`src/rtl/deserializer.sv`:
```
// rtl/deserializer.sv - MSB-first serial-to-parallel word assembler
// Words close on a full DATA_W bits or on a gap in the valid strobe.
module deserializer #(
  parameter int DATA_W   = 16,
  parameter int MOD_W    = 4,
  parameter int MIN_BITS = 3
) (
  input  logic              clk_i,
  input  logic              rst_n_i,
  input  logic              ser_data_i,
  input  logic              ser_data_val_i,
  output logic [DATA_W-1:0] deser_data_o,
  output logic [MOD_W-1:0]  deser_data_mod_o,
  output logic              deser_data_val_o,
  output logic              err_o,
  output logic              busy_o
);

  localparam logic [MOD_W-1:0] LAST_IDX = MOD_W'(DATA_W - 1);
  localparam logic [MOD_W-1:0] MIN_CNT  = MOD_W'(MIN_BITS);
  localparam logic [MOD_W-1:0] ONE      = MOD_W'(1);

  logic [MOD_W-1:0]  r_cnt;
  logic [DATA_W-1:0] r_sreg;
  logic [DATA_W-1:0] r_data;
  logic [MOD_W-1:0]  r_mod;
  logic              r_val;
  logic              r_err;

  logic [MOD_W-1:0]  w_shift;
  logic [DATA_W-1:0] w_sreg_cap;
  logic [MOD_W-1:0]  w_cnt_nxt;
  logic [DATA_W-1:0] w_sreg_nxt;
  logic [DATA_W-1:0] w_data_nxt;
  logic [MOD_W-1:0]  w_mod_nxt;
  logic              w_val_nxt;
  logic              w_err_nxt;

  // sreg is cleared at every word boundary, so OR-ing the new bit in is enough.
  assign w_shift    = LAST_IDX - r_cnt;
  assign w_sreg_cap = r_sreg | ({{(DATA_W-1){1'b0}}, ser_data_i} << w_shift);

  always_comb begin
    w_cnt_nxt  = r_cnt;
    w_sreg_nxt = r_sreg;
    w_data_nxt = r_data;
    w_mod_nxt  = r_mod;
    w_val_nxt  = 1'b0;
    w_err_nxt  = 1'b0;
    if (ser_data_val_i) begin
      if (r_cnt == LAST_IDX) begin
        w_data_nxt = w_sreg_cap;
        w_mod_nxt  = '0;
        w_val_nxt  = 1'b1;
        w_cnt_nxt  = '0;
        w_sreg_nxt = '0;
      end else begin
        w_sreg_nxt = w_sreg_cap;
        w_cnt_nxt  = r_cnt + ONE;
      end
    end else if (r_cnt != '0) begin
      // A gap closes a short word; too-short words are dropped and flagged.
      if (r_cnt >= MIN_CNT) begin
        w_data_nxt = r_sreg;
        w_mod_nxt  = r_cnt;
        w_val_nxt  = 1'b1;
      end else begin
        w_err_nxt  = 1'b1;
      end
      w_cnt_nxt  = '0;
      w_sreg_nxt = '0;
    end
  end

  always_ff @(posedge clk_i or negedge rst_n_i) begin
    if (!rst_n_i) begin
      r_cnt  <= '0;
      r_sreg <= '0;
      r_data <= '0;
      r_mod  <= '0;
      r_val  <= 1'b0;
      r_err  <= 1'b0;
    end else begin
      r_cnt  <= w_cnt_nxt;
      r_sreg <= w_sreg_nxt;
      r_data <= w_data_nxt;
      r_mod  <= w_mod_nxt;
      r_val  <= w_val_nxt;
      r_err  <= w_err_nxt;
    end
  end

  assign deser_data_o     = r_data;
  assign deser_data_mod_o = r_mod;
  assign deser_data_val_o = r_val;
  assign err_o            = r_err;
  assign busy_o           = (r_cnt != '0);

endmodule

```
`config.mk`:
```
export PLATFORM = asap7
export DESIGN_NAME = deserializer
export DESIGN_NICKNAME = d
export VERILOG_FILES = /design/src/rtl/deserializer.sv
export SDC_FILE = /design/constraint.sdc
export NUM_CORES = 1
export LEC_CHECK = 0
export ABC_AREA = 0
export ABC_CLOCK_PERIOD_IN_PS = 240
export BUFFER_PORTS_ARGS = -buffer_cell BUFx2_ASAP7_75t_R
export CORE_MARGIN = 1
export CORE_UTILIZATION = 58
export CORNER = BC
export CTS_CLUSTER_SIZE = 10
export DETAILED_ROUTE_END_ITERATION = 8
export PLACE_DENSITY = 0.81
export SLEW_MARGIN = 20
export SYNTH_ARGS = -nofsm -noshare
export SYNTH_HDL_FRONTEND = slang
export SYNTH_SLANG_ARGS = --single-unit
```
`constraint.sdc`:
```
# times in ps, capacitances in fF
create_clock -name clk_i -period 240 [get_ports clk_i]
set_clock_uncertainty 10 [all_clocks]
set_input_delay 36 -clock clk_i [delete_from_list [all_inputs] [get_ports clk_i]]
set_output_delay 36 -clock clk_i [all_outputs]
set_load 5 [all_outputs]
```
After elaboration in Yosys (flattened, before gate mapping)
Cells that the tools add are included.
Word-level totals
  output and inout bits: 23
  word-level logic and storage cells: 38
  bits in registers: 42
  input port bits: 4
Cells by class
  reduce and logical (&&, ||, !) cells: 4
  magnitude comparators: 1
  equal/unequal tests: 2
  $add $sub $neg: 2
  bitwise logic cells: 1
  shift-type cells: 1
  mux-type cells: 21
Operators with widths (number)
  $mux W16: 7
  $mux W4: 7
  $or A16 B16 Y16: 1
  $shl A1 B4 Y16: 1
  $mux W1: 7
  $add A4 B1 Y4 const B: 1
  $eq A4 B4 Y1 const B: 1
  $ge A4 B2 Y1 const B: 1
  $reduce_bool A2 Y1: 2
  $reduce_bool A4 Y1: 1
  $sub A4 B4 Y4 const A: 1
  $reduce_and A3 Y1: 1
  $ne A2 B1 Y1 const B: 1

Depth between registers and ports, before layout
Gate-level depths: netlist of the first run.
  word-level depth: 5
  gate-level depth with buffers: 7

Worst setup path before layout of the first run
OpenSTA, ideal clock, no wires.
  kind: register to register
  start point: register r_cnt[2]
  end point: register r_data[13], in the netlist deser_data_o[13]
  period minus slack after synthesis: 183.4 ps
  arrival: 158.2 ps
  library setup time: 15.2 ps
  stages on the path, launching flop included: 8
  slack: 56.6 ps
  cells stage by stage: DFFASRHQNx1 -> BUFx6f -> OA21x2 -> OA22x2 -> INVx4 -> BUFx12f -> OA211x2 -> AOI21x1
Between the ends
  word-level cells in the longest chain between the ends: 5
  elaborated cells on any way between the ends: 12
RTL lines
  start, declared: RTL line 23  | logic [MOD_W-1:0] r_cnt;
  start signal, assigned: RTL line 84  | r_cnt <= w_cnt_nxt;
  $sub A4 B4 Y4: RTL line 40  | assign w_shift = LAST_IDX - r_cnt;
  $shl A1 B4 Y16: RTL line 41  | assign w_sreg_cap = r_sreg | ({{(DATA_W-1){1'b0}}, ser_data_i} << w_shift);
  $or A16 B16 Y16: RTL line 41
  $mux W16: RTL line 51  | if (r_cnt == LAST_IDX) begin
  $mux W16: RTL line 50  | if (ser_data_val_i) begin
  end signal, assigned: RTL line 86  | r_data <= w_data_nxt;
  end, declared: RTL line 25  | logic [DATA_W-1:0] r_data;
Several ways; a longest one is shown, not always the timed one. The select of a mux whose other input is x is not followed.
A chain may end at the register's enable or synchronous reset.

Final worst setup path of the first run
  start point: register r_cnt[1]
  end point: output port busy_o
Between the ends
  word-level cells in the longest chain between the ends: 1
RTL lines
  $reduce_bool A4 Y1: RTL line 97  | assign busy_o = (r_cnt != '0);
  end, declared: RTL line 16  | output logic busy_o
No other way between the ends.

==> summary.md, run 1 <==
| Metric | Value |
|---|---|
| FF+latch count, synth | 42 |
| Most used flip-flop cell after synthesis | DFFASRHQNx1 |
| Reg2reg path depth | 5 |
| Core Area | ~47 sq um |
| Hold Buf Count CTS | 0 |
| Via/cell ratio | 5.97 |
| MaxCap Viol Count | 0 |
| CTS tree | done |
| CTS clk-pin slew, worst paths | between 20 and 30 ps |
| Reg2reg setup slack | ~36 ps |
| Total CTS buffers | 5 |
| Synth async-reset ratio | 100% |
| Top delay family on crit path | flip-flops |
| Slew Limit Fails | 0 |
| Total Power | 0.807 mW |
| Vias in the first global route | about 1700 |
| Initial Utilization | 60.6% |
| Tightest Pin Transition | approximately 140 ps |
| Share of cells above drive strength 1 | between 30% and 40% |
| WP depth | 3 |
| DR iter-0 viols | 21 |
| Final-report setup violation count | 0 |
| Largest net degree at the start of global routing | 43 |
| Routed WL | 445 um |
| Routability Congestion | 0.487 |
| Comb pwr share | 37.5% |
| IO Count | 27 |
| Input/output buffers | 26 |
| DR vias | 1804 |
| Slew margin rel. | about 57% |
| Final Hold Violating Endpoints | 0 |
| Leak Pwr | between 10 and 15 nW |
| Sequential fraction of the synthesis area | a little under three fifths |
| Clk sinks | 42 |
| Setup TNS | 0 ps |
| Reg-to-reg endpoint | deser_data_o[4]$_DFFE_PN0P_ |
| # nets final | roughly 260 |
| CP Class | reg -> out |
| Max frequency | 4.83 GHz |
| Internal power | slightly below 0.5 mW |
| First-pass GRT wire length | around 750 um |
| Worst path bufs/invs | 2 |
| Final period util | around 86% |
| Die width | between 8 and 9 um |
| Status | finished, final reports clean |
| DRT Pass-1 Iters | 3 |
| Placed Area | between 30 and 40 sq um |
| Sw Ratio | between 30% and 40% |
| P&R area growth vs syn | 19.6% |
| RR Startpoint | r_cnt[1]$_DFFE_PN0P_ |
| CP max FO | 8 |
| Final hold slack | 3.61 ps |
| Wirelength per Cell | between 1 and 1.5 um |
| CP arrival | 161 ps |
| Resized cells post-CTS | 0 |
| Synth Instances | 181 |
| Post-DRT Antenna Nets | 0 |
| Worst setup slack after layout | 33.1 ps |
| Max incr delay on CP | about 62 ps |
| HPWL after detailed placement | about 320 um |
| Post-Syn Area | about 28 sq um |
| CP Data Required Time | about 190 ps |
| Post-place setup slack | around 42 ps |
| Ant. Diodes | 0 |
| Post-route cell area | 33.8 sq um |
| Hold Path Class | in -> async |
| Post-CTS setup buffers | 0 |
| Sw Pwr | around 0.31 mW |
| Yosys cell types | 24 |
| Worst-Skew Late Latency | 40 ps |
| Mean post-synth cell area | between 0.15 and 0.2 sq um |
| Max rail drop VDD | approximately 5700 uV |
| # DRC | 0 |
| CTS root buf | BUFx2 |
| Die height | ~9.0 um |
| Share of power burned in registers | around two fifths |
| GR Util All Layers | approximately 7.4% |
| CTS Buffer Depth | 2 |
| Min Tclk post-route | 207 ps |
| Crit-path slowest cell | DFFASRHQNx1 |
| Ys Warns | 1 |
| Cell Pwr Density | 23800 nW/um^2 |
| CP Capture Type | output pin |
| Rows | 25 |
| RSZ-0062 raised after global routing | false |
| Grt ovf | 0 |
| H-tree depth | 2 |
| Die area | 80.7 sq um |
| CP Launch Type | register |
| CP cell instances | AND4x1 -> INVx1 -> BUFx2 |
| Clock power share | around a fifth |
## through the flow
step	utilization (%)	std cells
finish	72.5	302
global route	72.5	302
CTS	72.5	302
detailed placement	70.6	294
global placement	70.6	294
floorplan	-	222
## how the worst max path moves through the flow
| stage | start | endpoint | slack, ps |
|---|---|---|---|
| 6_report | r_cnt[1]$_DFFE_PN0P_ | busy_o | 33 |
| 5_1_grt | r_cnt[1]$_DFFE_PN0P_ | busy_o | 27 |
| 4_1_cts | r_cnt[1]$_DFFE_PN0P_ | busy_o | 34 |
| 3_5_place_dp | r_cnt[1]$_DFFE_PN0P_ | deser_data_o[1]$_DFFE_PN0P_ | 42 |
| 3_3_place_gp | r_cnt[1]$_DFFE_PN0P_ | deser_data_o[1]$_DFFE_PN0P_ | 45 |
| 2_1_floorplan | r_cnt[2]$_DFFE_PN0P_ | deser_data_o[13]$_DFFE_PN0P_ | 57 |
## metal layers
layer	GRT usage, %	part of all wire [%]	vias up	wire length, um
M7	0	0	-	0
M6	0	0	0	0
M5	2.80	3.8	0	17
M4	2.68	9.2	19	41
M3	14.6	49	108	219
M2	16.1	38	995	167
M1	-	-	682	-
## flip-flops by register name, summed over array words and instances (netlist names)
| name | count |
|---|---|
| r_cnt | 4 |
| deser_data_mod_o | 4 |
| err_o | 1 |
| deser_data_val_o | 1 |
| deser_data_o | 16 |
| r_sreg | 16 |
## synthesized netlist by cell type (2+ instances only)
cell type / number / area [sq um]
BUFx3: 2 / 0.175
OR3x1: 10 / 0.875
AO22x1: 2 / 0.262
OA21x2: 14 / 1.43
BUFx2: 4 / 0.292
AND3x1: 6 / 0.525
INVx1: 29 / 1.27
AOI21x1: 17 / 1.98
OR2x2: 3 / 0.262
NAND2x1: 7 / 0.612
NOR2x1: 13 / 1.14
AO21x1: 3 / 0.262
AND2x2: 8 / 0.700
OAI21x1: 2 / 0.233
OA211x2: 11 / 1.28
DFFASRHQNx1: 42 / 15.9
## kinds of logic (layout without fill, tap and decap cells)
| family | Yosys count | after routing | synth area share [%] |
|---|---|---|---|
| buffers and inverters | 39 | 69 | 8.30 |
| and+or+nand+nor | 48 | 48 | 14.9 |
| DFF | 42 | 42 | 56.3 |
| AOI/OAI and AO/OA | 50 | 50 | 19.8 |
| xor gates and xnor gates | 1 | 1 | 0.567 |
| other | 1 | 42 | 0.155 |
## power by group through the flow
stage | Clock, mW | Sequential [mW] | Combinational (mW)
3_3_place_gp | 0 | 0.338 | 0.303
2_1_floorplan | 0 | 0.332 | 0.231
6_report | 0.172 | 0.332 | 0.303
4_1_cts | 0.173 | 0.332 | 0.305
5_1_grt | 0.180 | 0.336 | 0.316
3_5_place_dp | 0 | 0.339 | 0.305
## area by class of cell
class / instances / area, sq um
clock buffers: 7 / 0.831
repair buffers: 31 / 2.39
multi-input cells: 99 / 9.97
clock inverters: 1 / 0.0729
tie cells: 42 / 1.84
fillers: 231 / 12.8
flip-flops and latches: 42 / 15.9
well taps: 50 / 1.46
inverters: 30 / 1.36
## cell usage in the layout (no fill, tap or decap), types with 8 or more instances in the layout
master and instances:
AND2x2 8, AOI21x1 17, BUFx2 31, DFFASRHQNx1 42
INVx1 29, NOR2x1 13, OA211x2 11, OA21x2 14
OR3x1 10, TIEHIx1 42
## worst register-to-register path, stage by stage, from the launching register on
cell and delay [ps]:
DFFASRHQNx1 63, OR2x2 28, OA22x2 24, BUFx3 30
AND2x2 29, AOI21x1 8
No activity file was read; power rests on OpenSTA's default activity.
==> inputs of run 2 (changes only) <==
- ABC_CLOCK_PERIOD_IN_PS: 240 -> 170
- CORE_UTILIZATION: 58 -> 52
- PLACE_DENSITY: 0.81 -> 0.77
- SKIP_CTS_REPAIR_TIMING: unset -> 1
- clock period: 240 -> 170 ps (I/O delays scaled with it)
==> summary.md, run 2 (synthesis results as in run 1) <==
| Metric | Value |
|---|---|
| Status | complete, but fails checks (was finished, final reports clean) |
| Violated checks | negative setup slack |
| Worst path bufs/invs | 3 (was 2) |
| Min Tclk post-route | ~200 ps |
| Worst setup slack after layout | -24.4 ps (was 33.1 ps) |
| Hold Path Class | in -> async (unchanged) |
| DR iter-0 viols | 69 (was 21) |
| CP cell instances | BUFx6f -> AND4x1 -> INVx2 -> BUFx6f (was AND4x1 -> INVx1 -> BUFx2) |
| Final core utilization | 72.8% (was 72.5%) |
| GR Util All Layers | 6.98% (was 7.38%) |
| P&R area growth vs syn | 37.8% (was 19.6%) |
| Final Hold Violating Endpoints | 0 (unchanged) |
| Max incr delay on CP | 52 ps (was 62 ps) |
| Final period util | 114% |
| Tightest Pin Transition | 67.4 ps (was 138 ps) |
| Via/cell ratio | 5.82 (was 5.97) |
| Top cell by count, worst path | BUFx6f |
| HPWL after detailed placement | 358 um (was 325 um) |
| DP Cell Count | 313 (was 294) |
| Share of cells above drive strength 1 | 45.5% (was 31.0%) |
| Setup TNS | -402 ps (was 0 ps) |
| CTS Buffer Depth | 2 (unchanged) |
| MaxCap Viol Count | 0 (unchanged) |
| Slew Limit Fails | 0 (unchanged) |
| Reg2reg path depth | 6 (was 5) |
| Routability Congestion | 0.500 (was 0.487) |
| DR vias | 2012 (was 1804) |
| Rows | 27 (was 25) |
| Vias in the first global route | 1677 (was 1651) |
| Largest net degree at the start of global routing | 23 (was 43) |
| Die width | 9.38 um (was 8.98 um) |
| RSZ-0062 raised after global routing | true (was false) |
| CTS tree | done (unchanged) |
| Core Area | 53.5 sq um (was 46.7 sq um) |
| Total CTS buffers | 5 (unchanged) |
| # DRC | 0 (unchanged) |
| Crit-path slowest cell | DFFASRHQNx1 (unchanged) |
| CTS clk-pin slew, worst paths | 29 ps (was 27 ps) |
| IO Count | 27 (unchanged) |
| CTS root buf | BUFx2 (unchanged) |
| Final hold slack | 3.49 ps (was 3.61 ps) |
| Input/output buffers | 26 (unchanged) |
| CP Class | reg -> out (unchanged) |
| CP arrival | 159 ps (was 161 ps) |
| Initial Utilization | 52.8% (was 60.6%) |
| Max rail drop VDD | 7180 uV (was 5710 uV) |
| Post-place setup slack | -0.348 ps (was 42.2 ps) |
| Top delay family on crit path | flip-flops (unchanged) |
| # nets final | 295 (was 255) |
| CP Data Required Time | 135 ps (was 194 ps) |
| CP Capture Type | output pin (unchanged) |
| Layout Cells excl Fill | 346 (was 302) |
| Commonest cells after routing, fill and taps aside | 42 x DFFASRHQNx1, 42 x TIEHIx1, 33 x BUFx2, 30 x BUFx3, 27 x INVx1 (was 42 x DFFASRHQNx1, 42 x TIEHIx1, 31 x BUFx2, 29 x INVx1, 17 x AOI21x1) |
| Wirelength per Cell | 1.52 um (was 1.47 um) |
| Placed Area | 34.7 sq um (was 32.9 sq um) |
| Post-DRT Antenna Nets | 0 (unchanged) |
| Filler cell count | 258 (was 231) |
| Final-report setup violation count | 37 (was 0) |
| Post-route cell area | 39.0 sq um (was 33.8 sq um) |
| CP max FO | 3 (was 8) |
| CP Launch Type | register (unchanged) |
| Routed WL | 526 um (was 445 um) |
| DRT Pass-1 Iters | 3 (unchanged) |
| Reg-to-reg endpoint | deser_data_o[0]$_DFFE_PN0P_ (was deser_data_o[4]$_DFFE_PN0P_) |
| Die area | 87.9 sq um (was 80.7 sq um) |
| Ant. Diodes | 0 (unchanged) |
| RR Startpoint | r_cnt[0]$_DFFE_PN0P_ (was r_cnt[1]$_DFFE_PN0P_) |
| Cell Pwr Density | 30900 nW/um^2 (was 23800 nW/um^2) |
| Slew margin rel. | 78.9% (was 56.8%) |
| Max frequency | 5.14 GHz |
| Worst-Skew Late Latency | 40 ps (about the same) |
| Leak Pwr | 21.5 nW (was 14.9 nW) |
| First-pass GRT wire length | 776 um (was 745 um) |
| Grt ovf | 0 (unchanged) |
| H-tree depth | 2 (unchanged) |
| Total Power | 1.20 mW (was 0.807 mW) |
| Clk sinks | 42 (unchanged) |
| Reg2reg setup slack | -17 ps (was 36 ps) |
| Die height | 9.38 um (was 8.98 um) |
run 2: worst max-delay path by stage:
stage,startpoint,end,cells past startpoint
finish,r_cnt[0]$_DFFE_PN0P_,busy_o,4
global placement,r_cnt[3]$_DFFE_PN0P_,r_sreg[7]$_DFFE_PN0P_,6
global route,r_cnt[0]$_DFFE_PN0P_,busy_o,4
CTS,r_cnt[3]$_DFFE_PN0P_,busy_o,4
detailed placement,r_cnt[3]$_DFFE_PN0P_,r_sreg[7]$_DFFE_PN0P_,6
floorplan,r_cnt[2]$_DFFE_PN0P_,deser_data_o[13]$_DFFE_PN0P_,7
run 2: per-layer routing:
metal / global-route usage, % / share of wire (%) / routed length (um) / vias up
M1: - / - / - / 762
M2: 15.4 / 36 / 187 / 1097
M3: 14.0 / 51 / 268 / 133
M4: 2.86 / 11 / 56 / 20
M5: 1.86 / 2.5 / 13 / 0
M6: 0 / 0 / 0 / 0
M7: 0 / 0 / 0 / -
run 2: power breakdown:
group	leakage, nW	internal, mW	switching [mW]	total, mW
sequential	4.60	0.409	0.0605	0.469
combinational	16.2	0.219	0.283	0.502
clock	0.663	0.110	0.123	0.233
run 2: cell type report:
type                    instances  area [sq um]  area share [%]
tie cells                      42          1.84            4.71
clock buffers                   7         0.773            1.98
repair inverters                1        0.0729           0.187
inverters                      30          1.39            3.55
well taps                      54          1.57            4.04
flip-flops and latches         42          15.9            40.8
multi-input cells              99          10.9            28.1
clock inverters                 1        0.0875           0.224
repair buffers                 70          6.39            16.4
run 2: worst register-to-register path, stage by stage (launching register included):
cell,delay [ps]
DFFASRHQNx1,53
BUFx6f,18
BUFx3,13
OR3x1,26
OR2x2,20
OA211x2,24
AOI21x1,10
==> inputs of run 3 (changes only) <==
--- a/config.mk
+++ b/config.mk
@@ -17,3 +17,2 @@
 export SKIP_CTS_REPAIR_TIMING = 1
-export SLEW_MARGIN = 20
 export SYNTH_ARGS = -nofsm -noshare
==> constraint.sdc (replaced) <==
# times in ps, capacitances in fF
create_clock -name clk_i -period 170 [get_ports clk_i]
set_clock_uncertainty 10 [all_clocks]
set_input_delay 17 -clock clk_i [delete_from_list [all_inputs] [get_ports clk_i]]
set_output_delay 17 -clock clk_i [all_outputs]
set_load 5 [all_outputs]
==> summary.md, run 3 (synthesis results as in run 1) <==
| Metric | Value |
|---|---|
| H-tree depth | 2 (unchanged) |
| DR vias | 1961 (was 2012) |
| Commonest cells after routing, fill and taps aside | 42 x DFFASRHQNx1, 42 x TIEHIx1, 36 x BUFx2, 28 x INVx1, 23 x BUFx3 (was 42 x DFFASRHQNx1, 42 x TIEHIx1, 33 x BUFx2, 30 x BUFx3, 27 x INVx1) |
| Post-DRT Antenna Nets | 0 (unchanged) |
| Slew Limit Fails | 0 (unchanged) |
| Rows | 27 (unchanged) |
| Die width | 9.38 um (unchanged) |
| Final-report setup violation count | 28 (was 37) |
| Routability Congestion | 0.494 (was 0.500) |
| Die height | 9.38 um (unchanged) |
| Hold Path Class | in -> async (unchanged) |
| # DRC | 0 (unchanged) |
| CP Data Required Time | 143 ps (was 135 ps) |
| Post-route cell area | 37.3 sq um (was 39.0 sq um) |
| CTS root buf | BUFx2 (unchanged) |
| Total Power | 1.14 mW (was 1.20 mW) |
| Worst setup slack after layout | -25.1 ps (was -24.4 ps) |
| Worst-Skew Late Latency | 39 ps (was 40 ps) |
| Final Hold Violating Endpoints | 7 (was 0) |
| Final core utilization | 69.6% (was 72.8%) |
| DR iter-0 viols | 49 (was 69) |
| Reg2reg setup slack | -19 ps (was -17 ps) |
| Max rail drop VDD | 4780 uV (was 7180 uV) |
| Final period util | 115% (was 114%) |
| CTS clk-pin slew, worst paths | 26 ps (was 29 ps) |
| First-pass GRT wire length | 800 um (was 776 um) |
| GR Util All Layers | 7.27% (was 6.98%) |
| Clk sinks | 42 (unchanged) |
| RSZ-0062 raised after global routing | true (unchanged) |
| Vias in the first global route | 1725 (was 1677) |
| Reg-to-reg endpoint | deser_data_o[14]$_DFFE_PN0P_ (was deser_data_o[0]$_DFFE_PN0P_) |
| Tightest Pin Transition | 140 ps (was 67.4 ps) |
| CP cell instances | BUFx3 -> BUFx6f -> AND4x1 -> INVx2 -> BUFx6f (was BUFx6f -> AND4x1 -> INVx2 -> BUFx6f) |
| Final hold slack | -3.00 ps (was 3.49 ps) |
| Leak Pwr | 19.5 nW (was 21.5 nW) |
| Total CTS buffers | 5 (unchanged) |
| CP Launch Type | register (unchanged) |
| Max frequency | 5.13 GHz (was 5.14 GHz) |
| DRT Pass-1 Iters | 3 (unchanged) |
| Share of cells above drive strength 1 | 40.6% (was 45.5%) |
| Slew margin rel. | 56.3% (was 78.9%) |
| Core Area | 53.5 sq um (unchanged) |
| CP max FO | 4 (was 3) |
| CP Capture Type | output pin (unchanged) |
| Reg2reg path depth | 6 (unchanged) |
| Initial Utilization | 52.8% (unchanged) |
| Via/cell ratio | 5.82 (about the same) |
| Placed Area | 34.7 sq um (about the same) |
| Violated checks | negative hold slack, negative setup slack (was negative setup slack) |
| Crit-path slowest cell | DFFASRHQNx1 (unchanged) |
| P&R area growth vs syn | 31.8% (was 37.8%) |
| # nets final | 286 (was 295) |
| HPWL after detailed placement | 356 um (was 358 um) |
| RR Startpoint | r_cnt[1]$_DFFE_PN0P_ (was r_cnt[0]$_DFFE_PN0P_) |
| Input/output buffers | 26 (unchanged) |
| Grt ovf | 0 (unchanged) |
| Max incr delay on CP | 53 ps (was 52 ps) |
| Ant. Diodes | 0 (unchanged) |
| CTS tree | done (unchanged) |
| Largest net degree at the start of global routing | 43 (was 23) |
| CP arrival | 168 ps (was 159 ps) |
| IO Count | 27 (unchanged) |
| CP Class | reg -> out (unchanged) |
| Die area | 87.9 sq um (unchanged) |
| Status | complete, but fails checks (unchanged) |
| Routed WL | 510 um (was 526 um) |
| Wirelength per Cell | 1.51 um (was 1.52 um) |
| Top cell by count, worst path | BUFx6f (unchanged) |
| Min Tclk post-route | 195 ps (was 194 ps) |
| Cell Pwr Density | 30500 nW/um^2 (was 30900 nW/um^2) |
| CTS Buffer Depth | 2 (unchanged) |
| MaxCap Viol Count | 0 (unchanged) |
[run 3: changes by cell type in the layout (fill, tap and decap cells not counted), sizes merged]
cell	previous run	this run
BUF	77	68
[run 3: final cells by class]
type / count / area, sq um
repair inverters: 1 / 0.0729
multi-input cells: 99 / 10.5
repair buffers: 61 / 5.44
tie cells: 42 / 1.84
clock buffers: 7 / 0.510
clock inverters: 1 / 0.0729
inverters: 30 / 1.37
well taps: 54 / 1.57
flip-flops and latches: 42 / 15.9
fillers: 285 / 16.3
[run 3: per-layer routing]
layer / vias to the layer above / GRT usage (%) / wire length [um]
M1: 744 / - / -
M2: 1077 / 16.9 / 187
M3: 118 / 13.6 / 253
M4: 22 / 2.53 / 52
M5: 0 / 2.80 / 17
M6: 0 / 0 / 0
M7: - / 0 / 0
[run 3: how the worst max path moves through the flow]
stage,depth (start not counted),from,end,slack (ps)
global route,5,r_cnt[1]$_DFFE_PN0P_,busy_o,-30
global placement,5,r_cnt[1]$_DFFE_PN0P_,deser_data_o[10]$_DFFE_PN0P_,1
detailed placement,5,r_cnt[1]$_DFFE_PN0P_,deser_data_o[10]$_DFFE_PN0P_,-2
floorplan,7,r_cnt[2]$_DFFE_PN0P_,deser_data_o[13]$_DFFE_PN0P_,-12
CTS,5,r_cnt[1]$_DFFE_PN0P_,busy_o,-36
finish,5,r_cnt[1]$_DFFE_PN0P_,busy_o,-25
[run 3: critical path: cells and delay by family, from the launching register on]
family	cells	cell delay, ps
AND/OR/NAND/NOR	1	22
buffers and inverters	4	53
flip-flops	1	53
[run 3: where the power goes]
| group | switching [mW] | internal (mW) |
|---|---|---|
| logic | 0.274 | 0.215 |
| registers | 0.0627 | 0.409 |
| clock network | 0.117 | 0.0580 |
[run 3: stage by stage]
stage	setup slack, ps	setup TNS [ps]	std cells
detailed placement	-1.87	-10.3	315
CTS	-35.8	-89.5	323
global placement	1.26	0	315
finish	-25.1	-388	337
floorplan	-11.5	-127	222
global route	-30.3	-474	337
